--- config.mk ---
export PLATFORM = asap7
export DESIGN_NAME = renode_ahb_burst_sequencer
export DESIGN_NICKNAME = d
export VERILOG_FILES = /design/src/rtl/renode_ahb_burst_sequencer.sv
export SDC_FILE = /design/constraint.sdc
export NUM_CORES = 1
export LEC_CHECK = 0
export ABC_AREA = 1
export BUFFER_PORTS_ARGS = -buffer_cell BUFx2_ASAP7_75t_R
export CAP_MARGIN = 20
export CORE_ASPECT_RATIO = 1.1
export CORE_MARGIN = 1.5
export CORE_UTILIZATION = 55
export CORNER = BC
export DETAILED_ROUTE_END_ITERATION = 10
export GPL_TIMING_DRIVEN = 0
export PLACE_DENSITY = 0.8
export SYNTH_ARGS = -nofsm -noshare
export SYNTH_HDL_FRONTEND = slang
export SYNTH_SLANG_ARGS = --single-unit
--- constraint.sdc ---
# times in ps, capacitances in fF
create_clock -name clk -period 600 [get_ports clk]
set_clock_uncertainty 20 [all_clocks]
set_input_delay 120 -clock clk [delete_from_list [all_inputs] [get_ports clk]]
set_output_delay 120 -clock clk [all_outputs]
set_load 2 [all_outputs]
--- src/rtl/renode_ahb_burst_sequencer.sv ---
// AHB manager address-phase sequencer for the Renode co-simulation manager.
// Takes one burst command and issues it beat by beat on HADDR/HTRANS/HBURST/
// HSIZE/HWRITE. It tracks the pipelined data phases, inserts BUSY while hold is
// high, and aborts the burst on an ERROR response. Data moves elsewhere, keyed
// off beat_done/beat_index. LengthWidth must be at least 5 so 16-beat bursts fit.
module renode_ahb_burst_sequencer #(
    parameter int AddressWidth = 32,
    parameter int DataWidth    = 32,
    parameter int LengthWidth  = 8
) (
    input  logic                    clk,
    input  logic                    rst,
    input  logic                    cmd_valid,
    output logic                    cmd_ready,
    input  logic [AddressWidth-1:0] cmd_addr,
    input  logic [2:0]              cmd_burst,
    input  logic [2:0]              cmd_size,
    input  logic                    cmd_write,
    input  logic [LengthWidth-1:0]  cmd_length,
    input  logic                    hold,
    output logic [AddressWidth-1:0] haddr,
    output logic [1:0]              htrans,
    output logic [2:0]              hburst,
    output logic [2:0]              hsize,
    output logic                    hwrite,
    input  logic                    hready,
    input  logic                    hresp,
    output logic                    beat_done,
    output logic [LengthWidth-1:0]  beat_index,
    output logic                    done,
    output logic                    error
);

    localparam logic [1:0] StIdle = 2'd0;
    localparam logic [1:0] StAddr = 2'd1;
    localparam logic [1:0] StLast = 2'd2;
    localparam logic [1:0] StErr  = 2'd3;

    localparam logic [1:0] TransIdle   = 2'd0;
    localparam logic [1:0] TransBusy   = 2'd1;
    localparam logic [1:0] TransNonseq = 2'd2;
    localparam logic [1:0] TransSeq    = 2'd3;

    localparam logic [2:0] BurstSingle = 3'd0;
    localparam logic [2:0] BurstIncr   = 3'd1;
    localparam logic [2:0] BurstWrap4  = 3'd2;
    localparam logic [2:0] BurstIncr4  = 3'd3;
    localparam logic [2:0] BurstWrap8  = 3'd4;
    localparam logic [2:0] BurstIncr8  = 3'd5;
    localparam logic [2:0] BurstWrap16 = 3'd6;
    localparam logic [2:0] BurstIncr16 = 3'd7;

    logic [1:0]              state;
    logic [AddressWidth-1:0] step;
    logic [AddressWidth-1:0] wrap_mask;    // all ones for incrementing bursts
    logic [LengthWidth-1:0]  beats_total;
    logic [LengthWidth-1:0]  addr_count;   // address phases completed so far
    logic [LengthWidth-1:0]  data_index;   // beat owning the pending data phase
    logic                    data_pending;

    logic [LengthWidth-1:0]  cmd_beats;
    logic [AddressWidth-1:0] cmd_step;
    logic [AddressWidth-1:0] cmd_mask;
    logic [AddressWidth-1:0] span_base;
    logic [31:0]             span;
    logic                    is_wrap;
    logic                    reject;
    logic [AddressWidth-1:0] next_addr;
    logic                    last_addr;
    logic [1:0]              next_type;
    logic [1:0]              resume_type;

    assign cmd_ready = (state == StIdle);

    // Decode the offered command: beat count, step, wrap mask, legality.
    always_comb begin
        // NOTE: every signal gets a default first so no path can infer a latch.
        cmd_beats = LengthWidth'(1);
        case (cmd_burst)
            BurstIncr:              cmd_beats = (cmd_length == '0) ? LengthWidth'(1) : cmd_length;
            BurstWrap4, BurstIncr4:   cmd_beats = LengthWidth'(4);
            BurstWrap8, BurstIncr8:   cmd_beats = LengthWidth'(8);
            BurstWrap16, BurstIncr16: cmd_beats = LengthWidth'(16);
            default:                cmd_beats = LengthWidth'(1);
        endcase
        is_wrap   = (cmd_burst == BurstWrap4) || (cmd_burst == BurstWrap8) ||
                    (cmd_burst == BurstWrap16);
        cmd_step  = AddressWidth'(1) << cmd_size;
        span      = 32'(cmd_beats) << cmd_size;
        cmd_mask  = is_wrap ? (AddressWidth'(span) - AddressWidth'(1)) : '1;
        span_base = is_wrap ? (cmd_addr & ~cmd_mask) : cmd_addr;
        reject    = ((cmd_addr & (cmd_step - AddressWidth'(1))) != '0) ||
                    ((32'd8 << cmd_size) > 32'(DataWidth)) ||
                    ((cmd_burst != BurstIncr) &&
                     ((32'(span_base[9:0]) + span) > 32'd1024));
    end

    // Next beat address and transfer type for the burst in flight.
    always_comb begin
        next_addr   = (haddr & ~wrap_mask) | ((haddr + step) & wrap_mask);
        last_addr   = (addr_count == (beats_total - LengthWidth'(1)));
        next_type   = ((hburst == BurstIncr) && (next_addr[9:0] == '0)) ? TransNonseq : TransSeq;
        resume_type = ((hburst == BurstIncr) && (haddr[9:0] == '0)) ? TransNonseq : TransSeq;
    end

    // Burst state machine, registered bus outputs and completion pulses.
    always_ff @(posedge clk or posedge rst) begin
        if (rst) begin
            state        <= StIdle;
            haddr        <= '0;
            htrans       <= TransIdle;
            hburst       <= BurstSingle;
            hsize        <= 3'd0;
            hwrite       <= 1'b0;
            step         <= '0;
            wrap_mask    <= '0;
            beats_total  <= '0;
            addr_count   <= '0;
            data_index   <= '0;
            data_pending <= 1'b0;
            beat_done    <= 1'b0;
            beat_index   <= '0;
            done         <= 1'b0;
            error        <= 1'b0;
        end else begin
            // NOTE: non-blocking assignments throughout; the pulses default low
            // here and later assignments in the same edge override them.
            beat_done <= 1'b0;
            done      <= 1'b0;
            error     <= 1'b0;
            case (state)
                StIdle: begin
                    if (cmd_valid) begin
                        if (reject) begin
                            done  <= 1'b1;
                            error <= 1'b1;
                        end else begin
                            haddr        <= cmd_addr;
                            htrans       <= TransNonseq;
                            hburst       <= cmd_burst;
                            hsize        <= cmd_size;
                            hwrite       <= cmd_write;
                            step         <= cmd_step;
                            wrap_mask    <= cmd_mask;
                            beats_total  <= cmd_beats;
                            addr_count   <= '0;
                            data_pending <= 1'b0;
                            state        <= StAddr;
                        end
                    end
                end
                StAddr, StLast: begin
                    if (data_pending && hresp) begin
                        // First ERROR cycle cancels the pending address at once.
                        htrans <= TransIdle;
                        if (hready) begin
                            done         <= 1'b1;
                            error        <= 1'b1;
                            data_pending <= 1'b0;
                            state        <= StIdle;
                        end else begin
                            state <= StErr;
                        end
                    end else if (hready) begin
                        if (data_pending) begin
                            beat_done  <= 1'b1;
                            beat_index <= data_index;
                        end
                        data_pending <= 1'b0;
                        if (state == StLast) begin
                            done  <= 1'b1;
                            state <= StIdle;
                        end else if (htrans[1]) begin
                            data_pending <= 1'b1;
                            data_index   <= addr_count;
                            addr_count   <= addr_count + LengthWidth'(1);
                            if (last_addr) begin
                                htrans <= TransIdle;
                                state  <= StLast;
                            end else begin
                                haddr  <= next_addr;
                                htrans <= hold ? TransBusy : next_type;
                            end
                        end else if (htrans == TransBusy && !hold) begin
                            htrans <= resume_type;
                        end
                    end
                end
                StErr: begin
                    if (hready) begin
                        done         <= 1'b1;
                        error        <= 1'b1;
                        data_pending <= 1'b0;
                        state        <= StIdle;
                    end
                end
                default: state <= StIdle;
            endcase
        end
    end

endmodule

==> results of run 1 <==
-- state kept, by name, indices dropped and copies added, names as in the netlist --
| name | count |
|---|---|
| beat_done | 1 |
| data_index | 8 |
| step | 8 |
| hburst | 3 |
| beats_total | 8 |
| hwrite | 1 |
| error | 1 |
| addr_count | 8 |
| done | 1 |
| wrap_mask | 11 |
| state | 2 |
| beat_index | 8 |
| data_pending | 1 |
| htrans | 2 |
| haddr | 32 |
| hsize | 3 |
-- cell families (layout without fill, tap and decap cells) --
kind of cell | after synthesis | after routing | share of synthesized area
and+or+nand+nor | 394 | 394 | 0.320
AOI/OAI and AO/OA | 297 | 297 | 0.250
buffers and inverters | 233 | 363 | 0.0957
DFF | 98 | 98 | 0.285
xor gates and xnor gates | 33 | 33 | 0.0407
adders and majority gates | 6 | 6 | 0.00828
other | 1 | 98 | 0.000335
-- Yosys cell counts, types with 11 or more instances --
| cell | count | area, sq um |
|---|---|---|
| OAI21x1 | 98 | 11.4 |
| AND2x2 | 40 | 3.50 |
| XOR2x2 | 26 | 4.17 |
| DFFASRHQNx1 | 98 | 37.1 |
| OA21x2 | 19 | 1.94 |
| NAND2x2 | 21 | 3.06 |
| BUFx3 | 12 | 1.05 |
| BUFx2 | 28 | 2.04 |
| NOR2x1 | 99 | 8.66 |
| NAND2x1 | 99 | 8.66 |
| INVx1 | 182 | 7.96 |
| NAND3x1 | 61 | 9.78 |
| AND3x1 | 38 | 3.32 |
| AOI21x1 | 61 | 7.12 |
| NOR2x2 | 11 | 1.60 |
| AO22x1 | 11 | 1.44 |
| AO21x1 | 85 | 7.44 |
-- layout make-up --
class                      instances  area [sq um]  share of cell area
inverter                         184          8.14              0.0540
tie                               98          4.29              0.0284
buffer                            49          5.03              0.0334
sequential                        98          37.1               0.246
timing repair buffer             114          9.04              0.0600
tap                              118          3.44              0.0228
clock inverter                     7          1.63              0.0108
clock buffer                       9         0.919             0.00609
multi-input combinational        730          81.1               0.538
-- through the flow --
stage	utilization	hold WS, ps	instance area (sq um)	worst slack (ps)	TNS [ps]
after global routing	0.647	26.3	151	0.325	0
final	0.647	24.8	151	15.3	0
after CTS	0.644	24.5	150	0.558	0
after global placement	0.628	23.7	146	-76.9	-5249
after floorplan	-	22.3	136	-24.4	-1442
after detailed placement	0.631	24.4	147	-81.9	-5625
-- worst max-delay path, delay by kind of cell --
| kind | cells | cell delay, ps |
|---|---|---|
| adder cells (fa/ha/maj) | 2 | 39 |
| buffers and inverters | 8 | 127 |
| AO/OA/AOI/OAI | 9 | 138 |
| XOR/XNOR | 1 | 24 |
| AND/OR/NAND/NOR | 10 | 139 |
-- worst min-delay path by stage --
stage / endpoint / depth (start not counted)
after floorplan: step[6]$_DFFE_PP0P_ / 1
after global placement: step[6]$_DFFE_PP0P_ / 1
after detailed placement: step[6]$_DFFE_PP0P_ / 1
after CTS: step[6]$_DFFE_PP0P_ / 1
after global routing: step[6]$_DFFE_PP0P_ / 1
final: step[6]$_DFFE_PP0P_ / 1
-- where the power goes --
| group | switching [uW] | leakage (uW) | internal [uW] |
|---|---|---|---|
| registers | 73.6 | 0.0109 | 360 |
| logic | 769 | 0.0687 | 515 |
| clock network | 101 | 0.00138 | 48.4 |
-- what timing repair did --
| item | in CTS | in global routing |
|---|---|---|
| gates resized for setup | 0 | 3 |
| setup buffers | 6 | 6 |
| pin swaps | 3 | 4 |
| setup endpoints to repair | 74 | 73 |
-- per-layer routing --
metal | global-route usage | share of wire | vias to the layer above | routed length (microns)
M7 | 0 | 0 | - | 0
M6 | 0 | 0 | 0 | 0
M5 | 0.0214 | 0.027 | 0 | 75
M4 | 0.0162 | 0.10 | 57 | 280
M3 | 0.218 | 0.52 | 537 | 1440
M2 | 0.218 | 0.35 | 5282 | 949
M1 | - | - | 3764 | -
==> flow_metrics.py, run 1 <==
metrics = {
    "clock_tree": {
        "clock_sinks": 98,
        "cts_tree": "built",
        "cts.htree.levels": 3,
        "ctsLongestPathBuffers": 2,
        "clock_latency_ps": 52,
        "clkTransAtPathRegs_ps": 24,
        "root_buffer": "BUFx4",
        "cts.hold.buffers_added": 0,
        "numCtsBuffers": 9,
    },
    "setup_path": {
        "startpoint_type": "primary input",
        "rr_startpoint": "haddr[1]$_DFFE_PP0P_",
        "worstSetupEndpoint": "haddr[19]$_DFFE_PP0P_",
        "critPathKind": "primary input to flip-flop",
        "end_kind": "flip-flop",
        "ff2ff_setup_slack_ps": 79,
        "critPathMaxFanout": 10,
        "worstPathArrival_ps": 601,
        "critPathSlowestCell": "XOR2x2",
        "critPathMaxStageDelay_ps": 24,
        "crit_start": "cmd_burst[0]",
        "cp.required_ps": 617,
        "regToRegEndpoint": "haddr[31]$_DFFE_PP0P_",
        "worst-r2r-cell-count": 25,
    },
    "drt": {
        "via_per_inst": 6.85,
        "drc": 0,
        "first_pass_iters": 6,
        "wl_per_cell_microns": 1.95,
        "drtAntennaViolNets": 0,
        "drt_iter0_drc": 187,
        "totalWireLength_mm": 2.75,
        "via_count": 9640,
    },
    "yosys": {
        "synth.avg_cell_area_sq_um": 0.123,
        "ys_seq_area_frac": 0.285,
        "yosys_warnings": 1,
        "synth-main-ff-cell": "DFFASRHQNx1",
        "yosysUniqueCellTypes": 38,
        "synth_cells": 1062,
        "syn_area_sq_um": 130,
        "yosys_register_bits": 98,
        "async_flop_share": 1.00,
    },
    "layout": {
        "antenna_cells": 0,
        "fin_nets": 1341,
        "fill_cells": 1312,
        "final_cells": 1407,
        "syn_to_final_growth_pct": 15.6,
        "final_common_cell": "INVx1",
        "drive_above_1_share": 0.250,
        "final_cell_mix": "180 x INVx1, 125 x BUFx2, 99 x NOR2x1",
    },
    "global_route": {
        "overflow": 0,
        "grt_pass1_wl_mm": 4.42,
        "grt_start_max_net_pins": 35,
        "track_usage": 0.0982,
        "grt_pass1_vias": 8918,
    },
    "floorplan": {
        "die_h_microns": 19.1,
        "start_util": 0.559,
        "core-area_sq_um": 233,
        "ios": 106,
        "rows": 59,
        "die-area_sq_um": 339,
        "die_w_microns": 17.7,
    },
    "run_status": {
        "status": "finished clean",
    },
    "placement": {
        "place_hpwl_mm": 2.28,
        "numPortBuffers": 100,
        "dpl.cell_count": 1379,
        "gp_congestion": 0.551,
    },
    "timing": {
        "finalCriticalPeriod_ps": 585,
        "tightest_slew_ps": 128,
        "rsz0062_at_grt": "no",
        "finalSetupViolCount": 0,
        "slew_headroom": 0.601,
        "final_max_slew_viol_count": 0,
        "finalHoldViolCount": 0,
        "fmax_mhz": 1710,
        "min_period_over_period": 0.974,
    },
    "power": {
        "pwr_density_cell_nw_per_um2": 12400,
        "irDropWorstVdd_uv": 4540,
        "total_power_uw": 1870,
        "p_leak_uw": 0.0810,
    },
    "worst_hold_path": {
        "hold_path.class": "flip-flop to flip-flop",
        "hold_start": "step[6]$_DFFE_PP0P_",
    },
    "run": {
        "drv_cap": 0,
    },
}
Power figures use the tool's default switching activity.
==> run 2, diff against run 1 <==
Settings changed: BUFFER_PORTS_ARGS -buffer_cell BUFx2_ASAP7_75t_R to unset, DONT_BUFFER_PORTS set to 1, PLACE_DENSITY 0.8 to 0.76.
==> flow_metrics.py, run 2 (synthesized netlist as in run 1, its figures left out) <==
metrics = {
    "run_status": {
        "status": "finished clean",
    },
    "setup_path": {
        "worstPathArrival_ps": 596,
        "rr_startpoint": "haddr[1]$_DFFE_PP0P_",
        "startpoint_type": "primary input",
        "critPathMaxFanout": 10,
        "critPathSlowestCell": "XOR2x2",
        "critPathKind": "primary input to flip-flop",
        "cp.required_ps": 618,
        "crit_start": "cmd_burst[0]",
        "critPathMaxStageDelay_ps": 23,
        "worst-r2r-cell-count": 25,
        "end_kind": "flip-flop",
    },
    "drt": {
        "drt_iter0_drc": 153,
        "via_count": 9152,
        "wl_per_cell_microns": 2.05,
        "via_per_inst": 7.00,
        "drtAntennaViolNets": 0,
        "first_pass_iters": 4,
        "totalWireLength_mm": 2.68,
        "drc": 0,
    },
    "layout": {
        "top_register": "haddr",
        "drive_above_1_share": 0.187,
        "final_cells": 1308,
        "final_cell_mix": "180 x INVx1, 99 x NOR2x1, 98 x OAI21x1, 98 x DFFASRHQNx1, 98 x TIEHIx1",
        "stdcell_area_sq_um": 143,
        "syn_to_final_growth_pct": 9.94,
        "final_common_cell": "INVx1",
        "fin_nets": 1242,
        "reg.largest.list": "haddr x32, wrap_mask x11",
        "antenna_cells": 0,
        "largest_reg_flops": 32,
    },
    "power": {
        "comb_power_share": 0.676,
        "internal_power_uw": 874,
        "clock_power_share": 0.082,
        "total_power_uw": 1790,
        "p_leak_uw": 0.0765,
        "p_seq_frac": 0.242,
        "p_sw_frac": 0.513,
        "power_switching_uw": 919,
        "pwr_density_cell_nw_per_um2": 12500,
        "irDropWorstVdd_uv": 4170,
    },
    "placement": {
        "gp_congestion": 0.563,
        "dpl.cell_count": 1279,
        "numPortBuffers": 0,
        "place_area_sq_um": 140,
        "place_ws_ps": -80.4,
        "place_hpwl_mm": 2.23,
    },
    "timing": {
        "min_period_over_period": 0.963,
        "rsz0062_at_grt": "no",
        "finalHoldViolCount": 0,
        "tightest_slew_ps": 114,
        "finalSetupViolCount": 0,
        "final_max_slew_viol_count": 0,
        "slew_headroom": 0.645,
        "fmax_mhz": 1730,
        "fin_ws_ps": 22.0,
        "fin_setup_tns_ps": 0,
        "finalCriticalPeriod_ps": 578,
    },
    "clock_tree": {
        "numCtsBuffers": 9,
        "cts_tree": "built",
        "ctsLongestPathBuffers": 2,
        "clkTransAtPathRegs_ps": 27,
        "clock_latency_ps": 53,
        "root_buffer": "BUFx4",
        "cts.htree.levels": 3,
        "cts.hold.buffers_added": 0,
        "clock_sinks": 98,
    },
    "floorplan": {
        "ios": 106,
        "die-area_sq_um": 339,
        "die_w_microns": 17.7,
        "start_util": 0.559,
        "core-area_sq_um": 233,
        "die_h_microns": 19.1,
        "rows": 59,
    },
    "global_route": {
        "grt_pass1_vias": 8309,
        "track_usage": 0.0954,
        "grt_pass1_wl_mm": 4.25,
        "grt_start_max_net_pins": 41,
        "overflow": 0,
    },
    "run": {
        "drv_cap": 0,
    },
    "worst_hold_path": {
        "whs_path_depth": 1,
        "hold_path.class": "flip-flop to flip-flop",
        "hold_start": "step[6]$_DFFE_PP0P_",
    },
}
run 2: worst max-delay path, delay by kind of cell:
kind                     cells  cell delay, ps
AO/OA/AOI/OAI                9             134
XOR/XNOR                     1              23
adder cells (fa/ha/maj)      2              39
buffers and inverters        8             128
AND/OR/NAND/NOR             10             136
run 2: final timing paths:
| path | endpoint | slack (ps) |
|---|---|---|
| min reg2reg | step[6]$_DFFE_PP0P_ | 24 |
| min | step[6]$_DFFE_PP0P_ | 24 |
| max | haddr[18]$_DFFE_PP0P_ | 22 |
| max reg2reg | haddr[31]$_DFFE_PP0P_ | 71 |
| min in group asynchronous | beat_index[3]$_DFFE_PP0P_ | 54 |
| max in group asynchronous | haddr[0]$_DFFE_PP0P_ | 429 |
run 2: area by class of cell:
| class | instances | area, sq um |
|---|---|---|
| Tap cell | 118 | 3.44 |
| Multi-Input combinational cell | 730 | 81.1 |
| Sequential cell | 98 | 37.1 |
| Clock buffer | 9 | 0.919 |
| Timing Repair Buffer | 15 | 1.78 |
| Fill cell | 1291 | 89.8 |
| Inverter | 184 | 8.14 |
| Buffer | 49 | 5.07 |
| Tie cell | 98 | 4.29 |
| Clock inverter | 7 | 1.44 |
run 2: power by group through the flow:
stage / Clock [uW] / Combinational (uW) / Sequential (uW)
2_1_floorplan: 0 / 1090 / 433
3_3_place_gp: 0 / 1190 / 442
3_5_place_dp: 0 / 1200 / 441
4_1_cts: 149 / 1210 / 434
5_1_grt: 155 / 1270 / 440
6_report: 148 / 1210 / 434
run 2: through the flow:
step / utilization / hold WS, ps
finish: 0.615 / 24.4
global route: 0.615 / 25.9
CTS: 0.612 / 24.2
detailed placement: 0.599 / 24.1
global placement: 0.596 / 23.9
floorplan: - / 22.3
run 2: routing by layer:
| layer | vias up | global-route usage | routed length [microns] | part of all wire |
|---|---|---|---|---|
| M7 | - | 0 | 0 | 0 |
| M6 | 0 | 0 | 0 | 0 |
| M5 | 0 | 0.0288 | 117 | 0.044 |
| M4 | 59 | 0.0302 | 289 | 0.11 |
| M3 | 464 | 0.200 | 1350 | 0.50 |
| M2 | 5062 | 0.206 | 930 | 0.35 |
| M1 | 3567 | - | - | - |
run 2: repair_timing:
item / CTS / global route
setup buffers: 7 / 6
resized for setup: 0 / 4
pin swaps: 3 / 4
endpoints found under the setup margin: 74 / 73
==> run 3, diff against run 2 <==
Settings changed: PLACE_DENSITY 0.76 to 0.73.
Clock period 600 ps to 730 ps, I/O delays scaled along.
==> flow_metrics.py, run 3 (synthesized netlist as in run 1, its figures left out) <==
metrics = {
    "drt": {
        "via_count": 9041,
        "drc": 0,
        "totalWireLength_mm": 2.70,
        "wl_per_cell_microns": 2.08,
        "first_pass_iters": 4,
        "drtAntennaViolNets": 0,
        "drt_iter0_drc": 196,
        "via_per_inst": 6.98,
    },
    "floorplan": {
        "die_w_microns": 17.7,
        "ios": 106,
        "start_util": 0.559,
        "core-area_sq_um": 233,
        "rows": 59,
        "die-area_sq_um": 339,
        "die_h_microns": 19.1,
    },
    "clock_tree": {
        "numCtsBuffers": 9,
        "ctsLongestPathBuffers": 2,
        "clkTransAtPathRegs_ps": 28,
        "cts_tree": "built",
        "clock_latency_ps": 53,
        "root_buffer": "BUFx4",
        "cts.htree.levels": 3,
        "clock_sinks": 98,
        "postCtsResizedCells": 0,
        "post-cts-setup-buffers": 0,
        "cts.hold.buffers_added": 0,
    },
    "global_route": {
        "grt_start_max_net_pins": 42,
        "track_usage": 0.0965,
        "grt_pass1_wl_mm": 4.30,
        "overflow": 0,
        "grt_pass1_vias": 8482,
    },
    "setup_path": {
        "worstPathArrival_ps": 672,
        "critPathSlowestCell": "OAI21x1",
        "end_kind": "flip-flop",
        "critPathKind": "primary input to flip-flop",
        "critPathTopFamily": "simple AND/OR/NAND/NOR gates",
        "worst-r2r-cell-count": 25,
        "crit_top_cell": "NAND2x1",
        "cp.required_ps": 745,
        "rr_startpoint": "haddr[1]$_DFFE_PP0P_",
        "ff2ff_setup_slack_ps": 205,
        "critPathMaxFanout": 10,
        "startpoint_type": "primary input",
        "critPathMaxStageDelay_ps": 40,
        "regToRegEndpoint": "haddr[31]$_DFFE_PP0P_",
        "critPathBufInv": 4,
    },
    "run_status": {
        "status": "finished clean",
    },
    "placement": {
        "place_hpwl_mm": 2.23,
        "gp_congestion": 0.546,
        "numPortBuffers": 0,
    },
    "layout": {
        "antenna_cells": 0,
        "drive_above_1_share": 0.175,
        "syn_to_final_growth_pct": 8.19,
        "final_common_cell": "INVx1",
        "top_register": "haddr",
        "reg.largest.list": "haddr x32, wrap_mask x11",
        "largest_reg_flops": 32,
        "fin_nets": 1229,
        "final_cell_mix": "181 x INVx1, 99 x NOR2x1, 99 x NAND2x1",
    },
    "timing": {
        "slew_headroom": 0.756,
        "fin_setup_tns_ps": 0,
        "rsz0062_at_grt": "no",
        "whs_ps": 23.3,
        "final_max_slew_viol_count": 0,
        "finalSetupViolCount": 0,
        "finalHoldViolCount": 0,
        "fmax_mhz": 1520,
        "finalCriticalPeriod_ps": 657,
        "min_period_over_period": 0.900,
        "tightest_slew_ps": 78.0,
    },
    "power": {
        "irDropWorstVdd_uv": 3190,
        "total_power_uw": 1460,
        "p_leak_uw": 0.0736,
        "pwr_density_cell_nw_per_um2": 10400,
    },
    "worst_hold_path": {
        "hold_path.class": "flip-flop to flip-flop",
        "holdPathEnd": "beat_index[6]$_DFFE_PP0P_",
        "whs_path_depth": 2,
        "hold_start": "data_index[6]$_DFFE_PP0P_",
    },
    "run": {
        "drv_cap": 0,
    },
}
[run 3: changes by cell type in the layout (fill, tap and decap cells not counted), sizes merged]
cell / previous run / this run
BUF: 73 / 60
[run 3: worst max-delay path by stage]
stage,startpoint,end,slack (ps),depth (start not counted)
floorplan,cmd_burst[2],haddr[16]$_DFFE_PP0P_,77,29
global placement,cmd_burst[2],haddr[9]$_DFFE_PP0P_,25,29
detailed placement,cmd_burst[2],haddr[9]$_DFFE_PP0P_,20,29
CTS,cmd_burst[2],haddr[9]$_DFFE_PP0P_,74,29
global route,cmd_burst[2],haddr[9]$_DFFE_PP0P_,48,29
finish,cmd_burst[2],htrans[1]$_DFFE_PP0P_,73,29
[run 3: metal layers]
layer,GRT usage,wire (microns),up-vias
M7,0,0,-
M3,0.211,1390,438
M1,-,-,3540
M5,0.0310,120,0
M6,0,0,0
M4,0.0203,240,56
M2,0.205,942,5007
[run 3: cell type report]
class | instances | area [sq um]
plain buffers | 49 | 4.37
clock buffers | 9 | 0.919
clock inverters | 7 | 1.41
fillers | 1322 | 92.1
inverters | 184 | 8.12
multi-input cells | 730 | 80.7
flip-flops and latches | 98 | 37.1
well taps | 118 | 3.44
tie cells | 98 | 4.29
repair buffers | 2 | 0.642
[run 3: power by group]
group,switching (uW),internal [uW]
clock,82.5,39.7
sequential,59.8,296
combinational,613,372
[run 3: worst min-delay path: cells and delay by family (launching register included)]
family / cells / cell delay, ps
DFF: 1 / 40
AOI/OAI and AO/OA: 1 / 15
buffers and inverters: 1 / 8
[run 3: through the flow]
step / instance area, sq um / setup slack, ps / util / cells
after floorplan: 135 / 76.9 / - / 1159
after global placement: 138 / 24.8 / 0.592 / 1277
after detailed placement: 139 / 20.3 / 0.595 / 1279
after CTS: 141 / 73.8 / 0.605 / 1295
after global routing: 141 / 48.2 / 0.605 / 1295
final: 141 / 73.1 / 0.605 / 1295
